### src/rtl/ddfs_sweep_ctrl.sv
// Frequency-sweep controller and phase accumulator for a DDFS.
// Optional macro DDFS_PHASE_RESET_EN zeroes the phase accumulator when a sweep starts.
module ddfs_sweep_ctrl #(
    parameter int ACC_W = 32,
    parameter int CNT_W = 16
) (
    input  logic             clk,
    input  logic             rst,
    input  logic             cfg_valid,
    output logic             cfg_ready,
    input  logic [ACC_W-1:0] cfg_fcw_start,
    input  logic [ACC_W-1:0] cfg_fcw_step,
    input  logic [CNT_W-1:0] cfg_dwell,
    input  logic [CNT_W-1:0] cfg_steps,
    input  logic             start,
    input  logic             abort,
    input  logic             pa_en,
    output logic             busy,
    output logic             done,
    output logic [ACC_W-1:0] fcw,
    output logic [ACC_W-1:0] PA_out
);

    typedef enum logic [1:0] {
        IDLE  = 2'd0,
        SWEEP = 2'd1,
        DONE  = 2'd2
    } state_t;

    state_t           state_q, state_d;
    logic [ACC_W-1:0] fcw_q, fcw_d;
    logic [ACC_W-1:0] pa_q, pa_d;
    logic [CNT_W-1:0] dwell_cnt_q, dwell_cnt_d;
    logic [CNT_W-1:0] step_cnt_q, step_cnt_d;

    logic [ACC_W-1:0] sh_start_q, sh_step_q;
    logic [CNT_W-1:0] sh_dwell_q, sh_steps_q;
    logic             cfg_loaded_q;

    // Working copies: the shadow may be rewritten on the very cycle a sweep starts.
    logic [ACC_W-1:0] act_step_q, act_step_d;
    logic [CNT_W-1:0] act_dwell_q, act_dwell_d;

    logic             cfg_accept;

    function automatic logic [CNT_W-1:0] at_least_one(input logic [CNT_W-1:0] v);
        return (v == '0) ? CNT_W'(1) : v;
    endfunction

    assign cfg_ready  = (state_q == IDLE);
    assign busy       = (state_q != IDLE);
    assign done       = (state_q == DONE);
    assign fcw        = fcw_q;
    assign PA_out     = pa_q;
    assign cfg_accept = cfg_valid && cfg_ready;

    always_comb begin
        state_d     = state_q;
        fcw_d       = fcw_q;
        dwell_cnt_d = dwell_cnt_q;
        step_cnt_d  = step_cnt_q;
        act_step_d  = act_step_q;
        act_dwell_d = act_dwell_q;
        pa_d        = pa_q;

        unique case (state_q)
            IDLE: begin
                if (start && cfg_loaded_q && !abort) begin
                    state_d     = SWEEP;
                    fcw_d       = sh_start_q;
                    act_step_d  = sh_step_q;
                    act_dwell_d = at_least_one(sh_dwell_q);
                    dwell_cnt_d = at_least_one(sh_dwell_q);
                    step_cnt_d  = at_least_one(sh_steps_q);
                end
            end
            SWEEP: begin
                if (abort) begin
                    state_d = IDLE;
                end else if (dwell_cnt_q == CNT_W'(1)) begin
                    if (step_cnt_q > CNT_W'(1)) begin
                        fcw_d       = fcw_q + act_step_q;
                        step_cnt_d  = step_cnt_q - CNT_W'(1);
                        dwell_cnt_d = act_dwell_q;
                    end else begin
                        state_d = DONE;
                    end
                end else begin
                    dwell_cnt_d = dwell_cnt_q - CNT_W'(1);
                end
            end
            DONE: begin
                state_d = IDLE;
            end
            default: begin
                state_d = IDLE;
            end
        endcase

        if (pa_en) begin
            pa_d = pa_q + fcw_q;
        end
`ifdef DDFS_PHASE_RESET_EN
        if ((state_q == IDLE) && (state_d == SWEEP)) begin
            pa_d = '0;
        end
`else
`endif
    end

    always_ff @(posedge clk or posedge rst) begin
        if (rst) begin
            state_q     <= IDLE;
            fcw_q       <= '0;
            pa_q        <= '0;
            dwell_cnt_q <= '0;
            step_cnt_q  <= '0;
            act_step_q  <= '0;
            act_dwell_q <= '0;
        end else begin
            state_q     <= state_d;
            fcw_q       <= fcw_d;
            pa_q        <= pa_d;
            dwell_cnt_q <= dwell_cnt_d;
            step_cnt_q  <= step_cnt_d;
            act_step_q  <= act_step_d;
            act_dwell_q <= act_dwell_d;
        end
    end

    always_ff @(posedge clk or posedge rst) begin
        if (rst) begin
            sh_start_q   <= '0;
            sh_step_q    <= '0;
            sh_dwell_q   <= '0;
            sh_steps_q   <= '0;
            cfg_loaded_q <= 1'b0;
        end else if (cfg_accept) begin
            sh_start_q   <= cfg_fcw_start;
            sh_step_q    <= cfg_fcw_step;
            sh_dwell_q   <= cfg_dwell;
            sh_steps_q   <= cfg_steps;
            cfg_loaded_q <= 1'b1;
        end
    end

endmodule

### config.mk
export PLATFORM = ihp-sg13g2
export DESIGN_NAME = ddfs_sweep_ctrl
export DESIGN_NICKNAME = d
export VERILOG_FILES = /design/src/rtl/ddfs_sweep_ctrl.sv
export SDC_FILE = /design/constraint.sdc
export NUM_CORES = 1
export LEC_CHECK = 0
export ABC_AREA = 0
export BUFFER_PORTS_ARGS = -buffer_cell sg13g2_buf_1
export CAP_MARGIN = 10
export CORE_MARGIN = 18
export CORE_UTILIZATION = 45
export CTS_CLUSTER_SIZE = 6
export DETAILED_ROUTE_END_ITERATION = 10
export PLACE_DENSITY = 0.76
export SYNTH_ARGS = -nofsm -noshare
export SYNTH_HDL_FRONTEND = slang
export SYNTH_SLANG_ARGS = --single-unit
### constraint.sdc
create_clock -name clk -period 5.7 [get_ports clk]
set_input_delay 1.14 -clock clk [delete_from_list [all_inputs] [get_ports clk]]
set_output_delay 1.14 -clock clk [all_outputs]
set_load 0.01 [all_outputs]
### Word-level counts from Yosys, hierarchy flattened

Index checks and enable logic that the tools add are counted.

* add/sub/neg operators: 4
* multiply operators: 0
* divide/modulo/power cells: 0
* $lt $le $gt $ge: 1
* eq/ne operators: 10
* shifts and indexed selects: 0
* multiplexer cells: 22
* bitwise logic cells: 0
* reduce and logical (&&, ||, !) cells: 13

Operators by type and width (count)
* $mux 16: 10
* $mux 32: 4
* $add 32x32->32: 2
* $pmux 16 s2: 2
* $pmux 32 s2: 1
* $logic_not 16->1: 2
* $sub 16x1->16 const B: 2
* $eq 16x1->1 const B: 1
* $gt 16x1->1 const B: 1
* $ne 3x3->1 const B: 3
* $mux 2: 4
* $ne 2x2->1 const B: 3
* $reduce_and 5->1: 1
* $pmux 2 s2: 1
* $reduce_and 4->1: 1
* $reduce_bool 2->1: 2
* $logic_and 1x1->1: 3
* $reduce_and 3->1: 1
* $eq 2x1->1 const B: 1
* $eq 2x2->1 const B: 1
* $logic_not 2->1: 1
* $ne 2x1->1 const B: 1
* $reduce_and 2->1: 1
* $logic_not 1->1: 1

* flip-flop bits (word level): 243
* latch bits: 0
* bits in writable memories: 0
* ROM bits: 0
* output and inout port bits: 67
* logic and storage cells: 62
* memories: 0

### Depth between registers and ports, before layout

Gate-level depths: netlist of the first run.

* depth in word-level cells: 5
* mapped depth: 21
* depth with buffers taken out: 18

### Least setup slack after synthesis of the first run

No wires, ideal clock.

* kind: flip-flop to flip-flop
* start: reg fcw_q[1] (netlist: fcw[1])
* end: reg fcw_q[31] (netlist: fcw[31])
* data arrival time: 2.805 ns
* data required time: 5.578 ns
* path slack: 2.773 ns
* cell stages (with the launch flop): 20
* path buffers: 1
* clock period less this slack: 2.927 ns
* cell sequence: dfrbpq_1 -> a22oi_1 -> or3_1 -> a221oi_1 -> or4_1 -> and3_1 -> buf_1 -> a221oi_1 -> nor2b_1 -> a21o_1 -> o21ai_1 -> a221oi_1 -> nor4_1 -> nor4_2 -> a221oi_1 -> nand2b_1 -> mux2_1 -> nor4_1 -> a221oi_1 -> mux2_1

* longest elaborated chain between the ends: 5

Ends and longest elaborated chain
* start: declaration: RTL line 31 `logic [ACC_W-1:0] fcw_q, fcw_d;`
* start signal: assignment: RTL line 122 `fcw_q <= fcw_d;`
* $add 32x32->32: RTL line 82 `fcw_d = fcw_q + act_step_q;`
* $mux 32: RTL line 81 `if (step_cnt_q > CNT_W'(1)) begin`
* $mux 32: RTL line 80 `end else if (dwell_cnt_q == CNT_W'(1)) begin`
* $mux 32: RTL line 78 `if (abort) begin`
* $pmux 32 s2: RTL line 66 `unique case (state_q)`

No other way between the ends. The select of a mux whose other input is x is not followed.
A chain may end at the register's enable or synchronous reset.

### Worst setup path in the final report of the first run

* start: reg fcw_q[0] (netlist: fcw[0])
* end: reg pa_q[30] (netlist: PA_out[30])

* longest elaborated chain between the ends: 1

Ends and longest elaborated chain
* $add 32x32->32: RTL line 101 `pa_d = pa_q + fcw_q;`
* end signal: assignment: RTL line 123 `pa_q <= pa_d;`
* end: declaration: RTL line 32 `logic [ACC_W-1:0] pa_q, pa_d;`

No other way between the ends.

==> impl_metrics.toml, run 1 <==
[global_route]
grt_use_total_pct = 8.78
grt_pass1_vias = 11100
grt_pass1_wl_um = 76600
antenna_found_initial = 0
grt_max_degree = 9
grt_overflow = 0

[setup_path]
crit_required_ns = 5.88
crit_slowest_cell = "nand4_1"
arrival_ns = 3.98
endpoint_kind = "register"
crit_chain = "a21oi_2 > o21ai_1 > a221oi_1 > nor3_1 > o21ai_1 > nand4_1 > o21ai_1 > a221oi_1 > a22oi_1 > nand4_1 > nand4_1 > nand3_1 > o21ai_1 > nand4_1 > a22oi_1 > a21oi_2 > a22oi_1 > nand4_1"
slowest_delay_ns = 0.33
worstPathMaxFanout = 8
critPathKind = "register to register"
cp-start-kind = "register"
crit_top_cell = "nand4_1"

[yosys]
synth_comb_area_leader = "simple AND/OR/NAND/NOR gates"
yosys_warnings = 1
synthFlopType = "dfrbpq_1"
syn_area_per_cell_um2 = 17.1
yosys.area.top_type = "dfrbpq_1"
syn_inst = 1430
synth_compound_area_share_pct = 14.1
ys_ff_latch = 243
synth_area_leaders = "dfrbpq_1, mux2_1, o21ai_1, xnor2_1, a21oi_1"
synthMuxAreaShare_pct = 10.9
synth-simple-area-share_pct = 14.5
synth_xor_area_share_pct = 5.75
synth.top_cell.area_share_pct = 48.6
synthDistinctLibCells = 35
synth_area_um2 = 24500
ys_seq_area_share_pct = 48.6
syn-num-nets = 1532

[timing]
tightest_slew_ns = 0.449
timing.slew.headroom_pct = 82.1
rsz0062_at_grt = "no"
setup_tns_ns = 0
post-route-min-period_ns = 3.80
drv_slew = 0
final-setup-viol-count = 0
hold_slack_ns = 0.284
skew_ns = 0.00996
drv_fanout = 0
min_period_over_period_pct = 66.7
hold_violations = 0
max_clock_freq_ghz = 0.263

[cts]
cts_tree = "done"
clockBufferDepth = 3
clock-sinks = 243
cts.repair.resized = 0
cts_root_buffer = "buf_8"
postCtsHoldBufs = 0
cts_setup_buffers = 0
path_clk_slew_ns = 0.02
clock_latency_ns = 0.32
cts_max_level = 3
cts_made_buffers = 50

[pwr]
irDropWorstVdd_v = 0.00480
p_leak_nw = 1810
total_power_w = 0.00777
power_density_nw_per_um2 = 277

[cells_and_area]
final_cell_area_um2 = 28000
nets = 1772
final_core_util_pct = 52.2
layout-area-overhead-vs-synth_pct = 14.4
final_cell_mix = "buf_1, dfrbpq_1, o21ai_1"
final_common_cell = "buf_1"
diodes = 0
drive_gt1_share_pct = 4.24

[routing]
detail_route.drc_violations = 0
avgViaCountPerCell = 6.62
drt_iter0_drc = 786
num_vias = 11100
first_pass_iters = 5
wl_um = 49000
post_drt_wl_per_cell_um = 29.2
ant_nets = 0

[floorplanning]
io_pins = 169
tapCellCount = 0
die_w_um = 269
fp.coreArea_um2 = 53700
die_area_um2 = 72500
std_cell_rows = 61
start_util_pct = 45.6
die_h_um = 269

[job]
max_cap_viol_count = 0

[placement]
port_buffers = 168
place_area_um2 = 25600
hpwl_um = 38600
place_congestion = 0.517

[worst_hold_path]
min_path_type = "register to register"

[outcome]
outcome = "finished, final reports clean"
layer usage:
| layer | global-route usage (%) | vias to the layer above | wire length [um] |
|---|---|---|---|
| Metal1 | - | 5670 | - |
| Metal4 | 0.0475 | 0 | 1740 |
| Metal3 | 13.9 | 313 | 21900 |
| Metal5 | 0 | - | 0 |
| Metal2 | 22.0 | 5118 | 25400 |
kinds of logic (layout without fill, tap and decap cells):
family,after synthesis,in the layout
AO/OA/AOI/OAI,349,349
XOR/XNOR,97,97
buffers and inverters,183,429
flip-flops,243,243
multiplexers,147,147
AND/OR/NAND/NOR,411,411
critical path, delay by kind of cell, from the launching register on:
family,cells,cell delay (ns)
AOI/OAI and AO/OA,11,2.05
and+or+nand+nor,7,1.35
DFF,1,0.24
synthesized netlist by cell type, types with 22 or more instances:
| cell type | count |
|---|---|
| a21oi_1 | 85 |
| buf_1 | 86 |
| mux2_1 | 147 |
| nor3_1 | 32 |
| and2_1 | 24 |
| nor4_1 | 22 |
| xnor2_1 | 78 |
| inv_1 | 61 |
| nand2_1 | 100 |
| a22oi_1 | 50 |
| nor2_1 | 85 |
| a21o_1 | 26 |
| o21ai_1 | 168 |
| nand3_1 | 57 |
| dfrbpq_1 | 243 |
power by group:
part | internal [W] | switching [W]
Combinational | 0.00105 | 0.00133
Clock | 0.00134 | 0.000576
Sequential | 0.00306 | 0.000413
Total | 0.00545 | 0.00232
per-stage QoR:
stage	worst slack (ns)	instances
final	1.90	1676
after global routing	1.44	1676
after CTS	1.93	1676
after detailed placement	1.95	1618
after global placement	2.18	1618
after floorplan	0.244	1430
path summary, 6_finish.rpt:
| check | from | end | slack (ns) | depth (start not counted) |
|---|---|---|---|---|
| setup / recovery | fcw[0]$_DFFE_PP0P_ | PA_out[30]$_DFFE_PP0P_ | 1.90 | 18 |
| max in group asynchronous | rst | sh_start_q[8]$_DFFE_PP0P_ | 3.31 | 7 |
| hold / removal | cfg_loaded_q$_DFFE_PP0P_ | cfg_loaded_q$_DFFE_PP0P_ | 0.28 | 1 |
| min in group asynchronous | rst | dwell_cnt_q[3]$_DFFE_PP0P_ | 1.20 | 2 |
| hold reg to reg | cfg_loaded_q$_DFFE_PP0P_ | cfg_loaded_q$_DFFE_PP0P_ | 0.28 | 1 |
| setup reg to reg | fcw[0]$_DFFE_PP0P_ | PA_out[30]$_DFFE_PP0P_ | 1.90 | 18 |
flip-flops by register name, summed over array words and instances (netlist names):
name	count
sh_dwell_q	16
cfg_loaded_q	1
sh_steps_q	16
PA_out	32
fcw	32
step_cnt_q	16
state_q	2
act_dwell_q	16
sh_start_q	32
dwell_cnt_q	16
sh_step_q	32
act_step_q	32
final cells by class:
class | count | area (um2)
clock buffers | 58 | 2410
fillers | 2894 | 25700
inverters | 69 | 401
multi-input cells | 1004 | 11100
flip-flops and latches | 243 | 11900
repair buffers | 302 | 2190
(Power assumes the default switching activity.)
==> inputs of run 2 (changes only) <==
Settings changed: PLACE_DENSITY 0.76 to 0.73.
Clock period 5.7 ns to 3.6 ns, I/O delays scaled along.
==> run 2 against run 1 <==
Against the previous run: via count grew 0.87%; combinational power grew 62%; clock skew is essentially flat; utilization grew 0.22 points; critical path type unchanged; critical endpoint is now fcw[31]$_DFFE_PP0P_; largest power group unchanged; highest routed layer is now Metal5.
==> impl_metrics.toml, run 2 (synthesis results as in run 1) <==
[outcome]
outcome = "finished, final reports clean"

[pwr]
total_power_w = 0.0124
p_leak_nw = 1790
irDropWorstVdd_v = 0.00698
power_density_nw_per_um2 = 440

[floorplanning]
io_pins = 169
fp.coreArea_um2 = 53700
die_h_um = 269
die_area_um2 = 72500
die_w_um = 269
std_cell_rows = 61
tapCellCount = 0
start_util_pct = 45.6

[cts]
clock_latency_ns = 0.32
cts.repair.resized = 0
path_clk_slew_ns = 0.02
cts_tree = "done"
clock-sinks = 243
cts_made_buffers = 50
clockBufferDepth = 3
cts_max_level = 3
cts_root_buffer = "buf_8"

[routing]
wl_um = 49800
avgViaCountPerCell = 6.63
num_vias = 11200
post_drt_wl_per_cell_um = 29.5
ant_nets = 0
first_pass_iters = 5
detail_route.drc_violations = 0
drt_iter0_drc = 768

[timing]
tightest_slew_ns = 0.402
min_period_over_period_pct = 92.5
max_clock_freq_ghz = 0.300
skew_ns = 0.0104
rsz0062_at_grt = "no"
post-route-min-period_ns = 3.33
setup_tns_ns = 0
drv_fanout = 0
timing.slew.headroom_pct = 84.0
final-setup-viol-count = 0
drv_slew = 0
hold_violations = 0

[setup_path]
worstPathMaxFanout = 6
arrival_ns = 3.53
critPathKind = "register to register"
cp-start-kind = "register"
endpoint_kind = "register"
crit_required_ns = 3.80

[global_route]
grt_overflow = 0
grt_pass1_wl_um = 77400
grt_pass1_vias = 11100
antenna_found_initial = 0
grt_max_degree = 9
grt_use_total_pct = 8.90

[cells_and_area]
final_cell_mix = "buf_1, dfrbpq_1, o21ai_1"
diodes = 0
final_common_cell = "buf_1"
layout-area-overhead-vs-synth_pct = 14.9
drive_gt1_share_pct = 4.56
nets = 1786
instances_no_fill = 1690
n_fill_cell = 2936

[placement]
place_congestion = 0.517
port_buffers = 168
hpwl_um = 38600
numPlacedInstances = 1624

[job]
max_cap_viol_count = 0

[worst_hold_path]
min_path_type = "register to register"
[run 2: where the power goes]
part / switching, W / total (W) / internal, W
combinational: 0.00211 / 0.00383 / 0.00171
sequential: 0.000666 / 0.00552 / 0.00485
clock: 0.000921 / 0.00305 / 0.00212
total: 0.00370 / 0.0124 / 0.00869
[run 2: metal layers]
metal	vias to the layer above	track usage [%]	share of wire, %	wire [um]
Metal4	5	0.148	3.5	1730
Metal1	5714	-	-	-
Metal3	311	13.8	44	21900
Metal5	-	0	0.036	18
Metal2	5168	22.5	52	26100
[run 2: what timing repair did]
action	4_1_cts	5_1_grt
hold buffers	0	0
setup buffers	0	8
setup endpoints to repair	0	4
[run 2: per-stage QoR]
stage / worst slack (ns) / hold slack (ns) / area, um2 / util [%]
2_1_floorplan: 0.592 / 0.263 / 24500 / -
6_report: 0.271 / 0.292 / 28100 / 52.4
5_1_grt: 0.00682 / 0.303 / 28100 / 52.4
3_3_place_gp: 0.258 / 0.279 / 25600 / 47.8
4_1_cts: 0.0994 / 0.291 / 28100 / 52.3
3_5_place_dp: 0.123 / 0.282 / 25600 / 47.8
[run 2: final timing paths]
kind	from	end	slack (ns)	cells past startpoint
max	fcw[1]$_DFFE_PP0P_	fcw[31]$_DFFE_PP0P_	0.27	19
min	cfg_loaded_q$_DFFE_PP0P_	cfg_loaded_q$_DFFE_PP0P_	0.29	1
max reg2reg	fcw[1]$_DFFE_PP0P_	fcw[31]$_DFFE_PP0P_	0.27	19
min reg2reg	cfg_loaded_q$_DFFE_PP0P_	cfg_loaded_q$_DFFE_PP0P_	0.29	1
max in group asynchronous	rst	sh_start_q[21]$_DFFE_PP0P_	1.88	6
min in group asynchronous	rst	PA_out[1]$_DFFE_PP0P_	0.70	2
[run 2: critical path, stage by stage, from the launching register on]
cell	delay, ns
dfrbpq_1	0.30
a22oi_1	0.15
or3_1	0.17
a221oi_1	0.13
buf_2	0.12
or4_1	0.10
and3_1	0.19
a221oi_1	0.14
nor2b_1	0.18
a21o_1	0.17
o21ai_1	0.11
a221oi_1	0.27
nor4_1	0.12
nor4_2	0.21
a221oi_1	0.08
nand2b_1	0.18
and3_1	0.14
nor4_1	0.20
a221oi_1	0.14
mux2_1	0.13
[run 2: layout make-up]
class | count | area [um2] | area share, %
flip-flops and latches | 243 | 11900 | 42.3
repair buffers | 316 | 2310 | 8.21
clock buffers | 58 | 2410 | 8.58
inverters | 69 | 403 | 1.43
multi-input cells | 1004 | 11100 | 39.5
==> inputs of run 3 (changes only) <==
Settings changed: CORE_UTILIZATION 45 to 30, PLACE_DENSITY 0.73 to 0.55.
==> run 3 against run 2 <==
Against the previous run: global-route usage shrank 2.3 points; utilization shrank 17 points; hold slack worse by 0.0091 ns; combinational power barely moved; first-iteration DRC count is 18% lower; non-clock buffer count up 6; register-to-register slack gained 0.07 ns; sequential share of layout area is 0.40 points lower; flip-flop and latch count stayed put; worst setup slack gained 0.069 ns; die area is 43% higher; largest power group unchanged.
==> impl_metrics.toml, run 3 (synthesis results as in run 1) <==
[routing]
wl_um = 52800
detail_route.drc_violations = 0
post_drt_wl_per_cell_um = 31.2
drt_iter0_drc = 626
num_vias = 10900
first_pass_iters = 5
ant_nets = 0
avgViaCountPerCell = 6.41

[setup_path]
crit_required_ns = 3.75
endpoint_kind = "register"
crit_slowest_cell = "a221oi_1"
slowest_delay_ns = 0.27
cp-start-kind = "register"
crit_buf_inv = 3
r2r_end = "PA_out[30]$_DFFE_PP0P_"
worstPathMaxFanout = 5
arrival_ns = 3.41
timing.rr.start = "PA_out[0]$_DFFE_PP0P_"
cpLargestDelayFamily = "compound AO/OA/AOI/OAI gates"
crit_top_cell = "o21ai_1"
critPathKind = "register to register"
rrSetupSlack_ns = 0.34
ff2ff_path_depth = 21
crit_chain = "a21oi_2 > o21ai_1 > a221oi_1 > nor3_1 > o21ai_1 > nand4_1 > buf_4 > o21ai_1 > nand2_1 > a221oi_1 > o21ai_1 > nand4_1 > nand3_1 > buf_1 > o21ai_1 > nand4_1 > a22oi_1 > buf_1 > o21ai_1 > a21o_1 > nand4_1"

[global_route]
grt_use_total_pct = 6.64
grt_max_degree = 9
grt_pass1_wl_um = 80000
grt_pass1_vias = 11300
grt_overflow = 0
antenna_found_initial = 0

[cells_and_area]
nets = 1792
final_cell_mix = "buf_1, dfrbpq_1, o21ai_1"
final_common_cell = "buf_1"
layout-area-overhead-vs-synth_pct = 16.0
final_core_util_pct = 35.1
instances_no_fill = 1696
diodes = 0
final_cell_area_um2 = 28400
drive_gt1_share_pct = 4.89

[timing]
hold_violations = 0
timing.slew.headroom_pct = 75.3
min_period_over_period_pct = 90.6
drv_fanout = 0
drv_slew = 0
skew_ns = 0.00845
setup_tns_ns = 0
max_clock_freq_ghz = 0.307
post-route-min-period_ns = 3.26
rsz0062_at_grt = "no"
tightest_slew_ns = 0.620
final-setup-viol-count = 0

[cts]
cts_max_level = 3
clock_latency_ns = 0.28
path_clk_slew_ns = 0.02
postCtsHoldBufs = 0
cts_root_buffer = "buf_16"
cts_tree = "done"
cts_made_buffers = 50
clockBufferDepth = 3
clock-sinks = 243

[pwr]
p_seq_share_pct = 43.5
p_leak_nw = 3450
irDropWorstVdd_v = 0.00880
comb_power_share_pct = 30.5
clkPwrFrac_pct = 26.0
p_int_w = 0.00890
power_density_nw_per_um2 = 445
total_power_w = 0.0126
p_sw_share_pct = 29.6
p_switching_w = 0.00375

[worst_hold_path]
min_from = "cfg_loaded_q$_DFFE_PP0P_"
hold_depth = 1
hold_end = "cfg_loaded_q$_DFFE_PP0P_"
min_path_type = "register to register"

[placement]
numPlacedInstances = 1625
port_buffers = 168
place_area_um2 = 25700
place_congestion = 0.506
hpwl_um = 42000

[floorplanning]
std_cell_rows = 75
die_w_um = 322
fp.coreArea_um2 = 80800
start_util_pct = 30.3
io_pins = 169
die_h_um = 322
die_area_um2 = 103000
tapCellCount = 0

[job]
max_cap_viol_count = 0

[outcome]
outcome = "finished, final reports clean"
==> run 3: metrics by stage <==
stage	hold WS (ns)	worst slack, ns
after detailed placement	0.277	0.190
after global routing	0.289	0.000332
after floorplan	0.263	0.592
after CTS	0.286	0.148
after global placement	0.274	0.263
final	0.283	0.340
==> run 3: area by class of cell <==
class                           count  area [um2]
Fill cell                        5141       52400
Sequential cell                   243       11900
Multi-Input combinational cell   1004       11100
Clock buffer                       58        2610
Timing Repair Buffer              322        2350
Inverter                           69         403
==> run 3: timing repair <==
| action | CTS | global route |
|---|---|---|
| gates resized for setup | 0 | 7 |
| setup endpoints to repair | 0 | 4 |
| setup buffers | 0 | 14 |
==> run 3: worst max-delay path by stage <==
stage                           from                endpoint  slack, ns  cells after the start
2_1_floorplan                    rst   PA_out[0]$_DFFE_PP0P_       0.59                      1
3_3_place_gp      fcw[0]$_DFFE_PP0P_  PA_out[30]$_DFFE_PP0P_       0.26                     19
3_5_place_dp      fcw[0]$_DFFE_PP0P_  PA_out[30]$_DFFE_PP0P_       0.19                     19
4_1_cts           fcw[0]$_DFFE_PP0P_  PA_out[30]$_DFFE_PP0P_       0.15                     19
5_1_grt           fcw[5]$_DFFE_PP0P_     fcw[31]$_DFFE_PP0P_     0.0003                     21
6_report       PA_out[0]$_DFFE_PP0P_  PA_out[30]$_DFFE_PP0P_       0.34                     21
==> run 3: metal layers <==
layer | track usage (%) | up-vias | wire length, um
Metal5 | 0 | - | 0
Metal4 | 0.00412 | 0 | 651
Metal3 | 11.6 | 163 | 25400
Metal2 | 15.2 | 4981 | 26800
Metal1 | - | 5719 | -
==> run 3: power groups by stage <==
stage / Sequential (W) / Combinational, W / Clock (W)
CTS: 0.00552 / 0.00379 / 0.00332
global placement: 0.00552 / 0.00373 / 0
floorplan: 0.00531 / 0.00313 / 0
global route: 0.00563 / 0.00432 / 0.00344
detailed placement: 0.00554 / 0.00377 / 0
finish: 0.00550 / 0.00386 / 0.00329
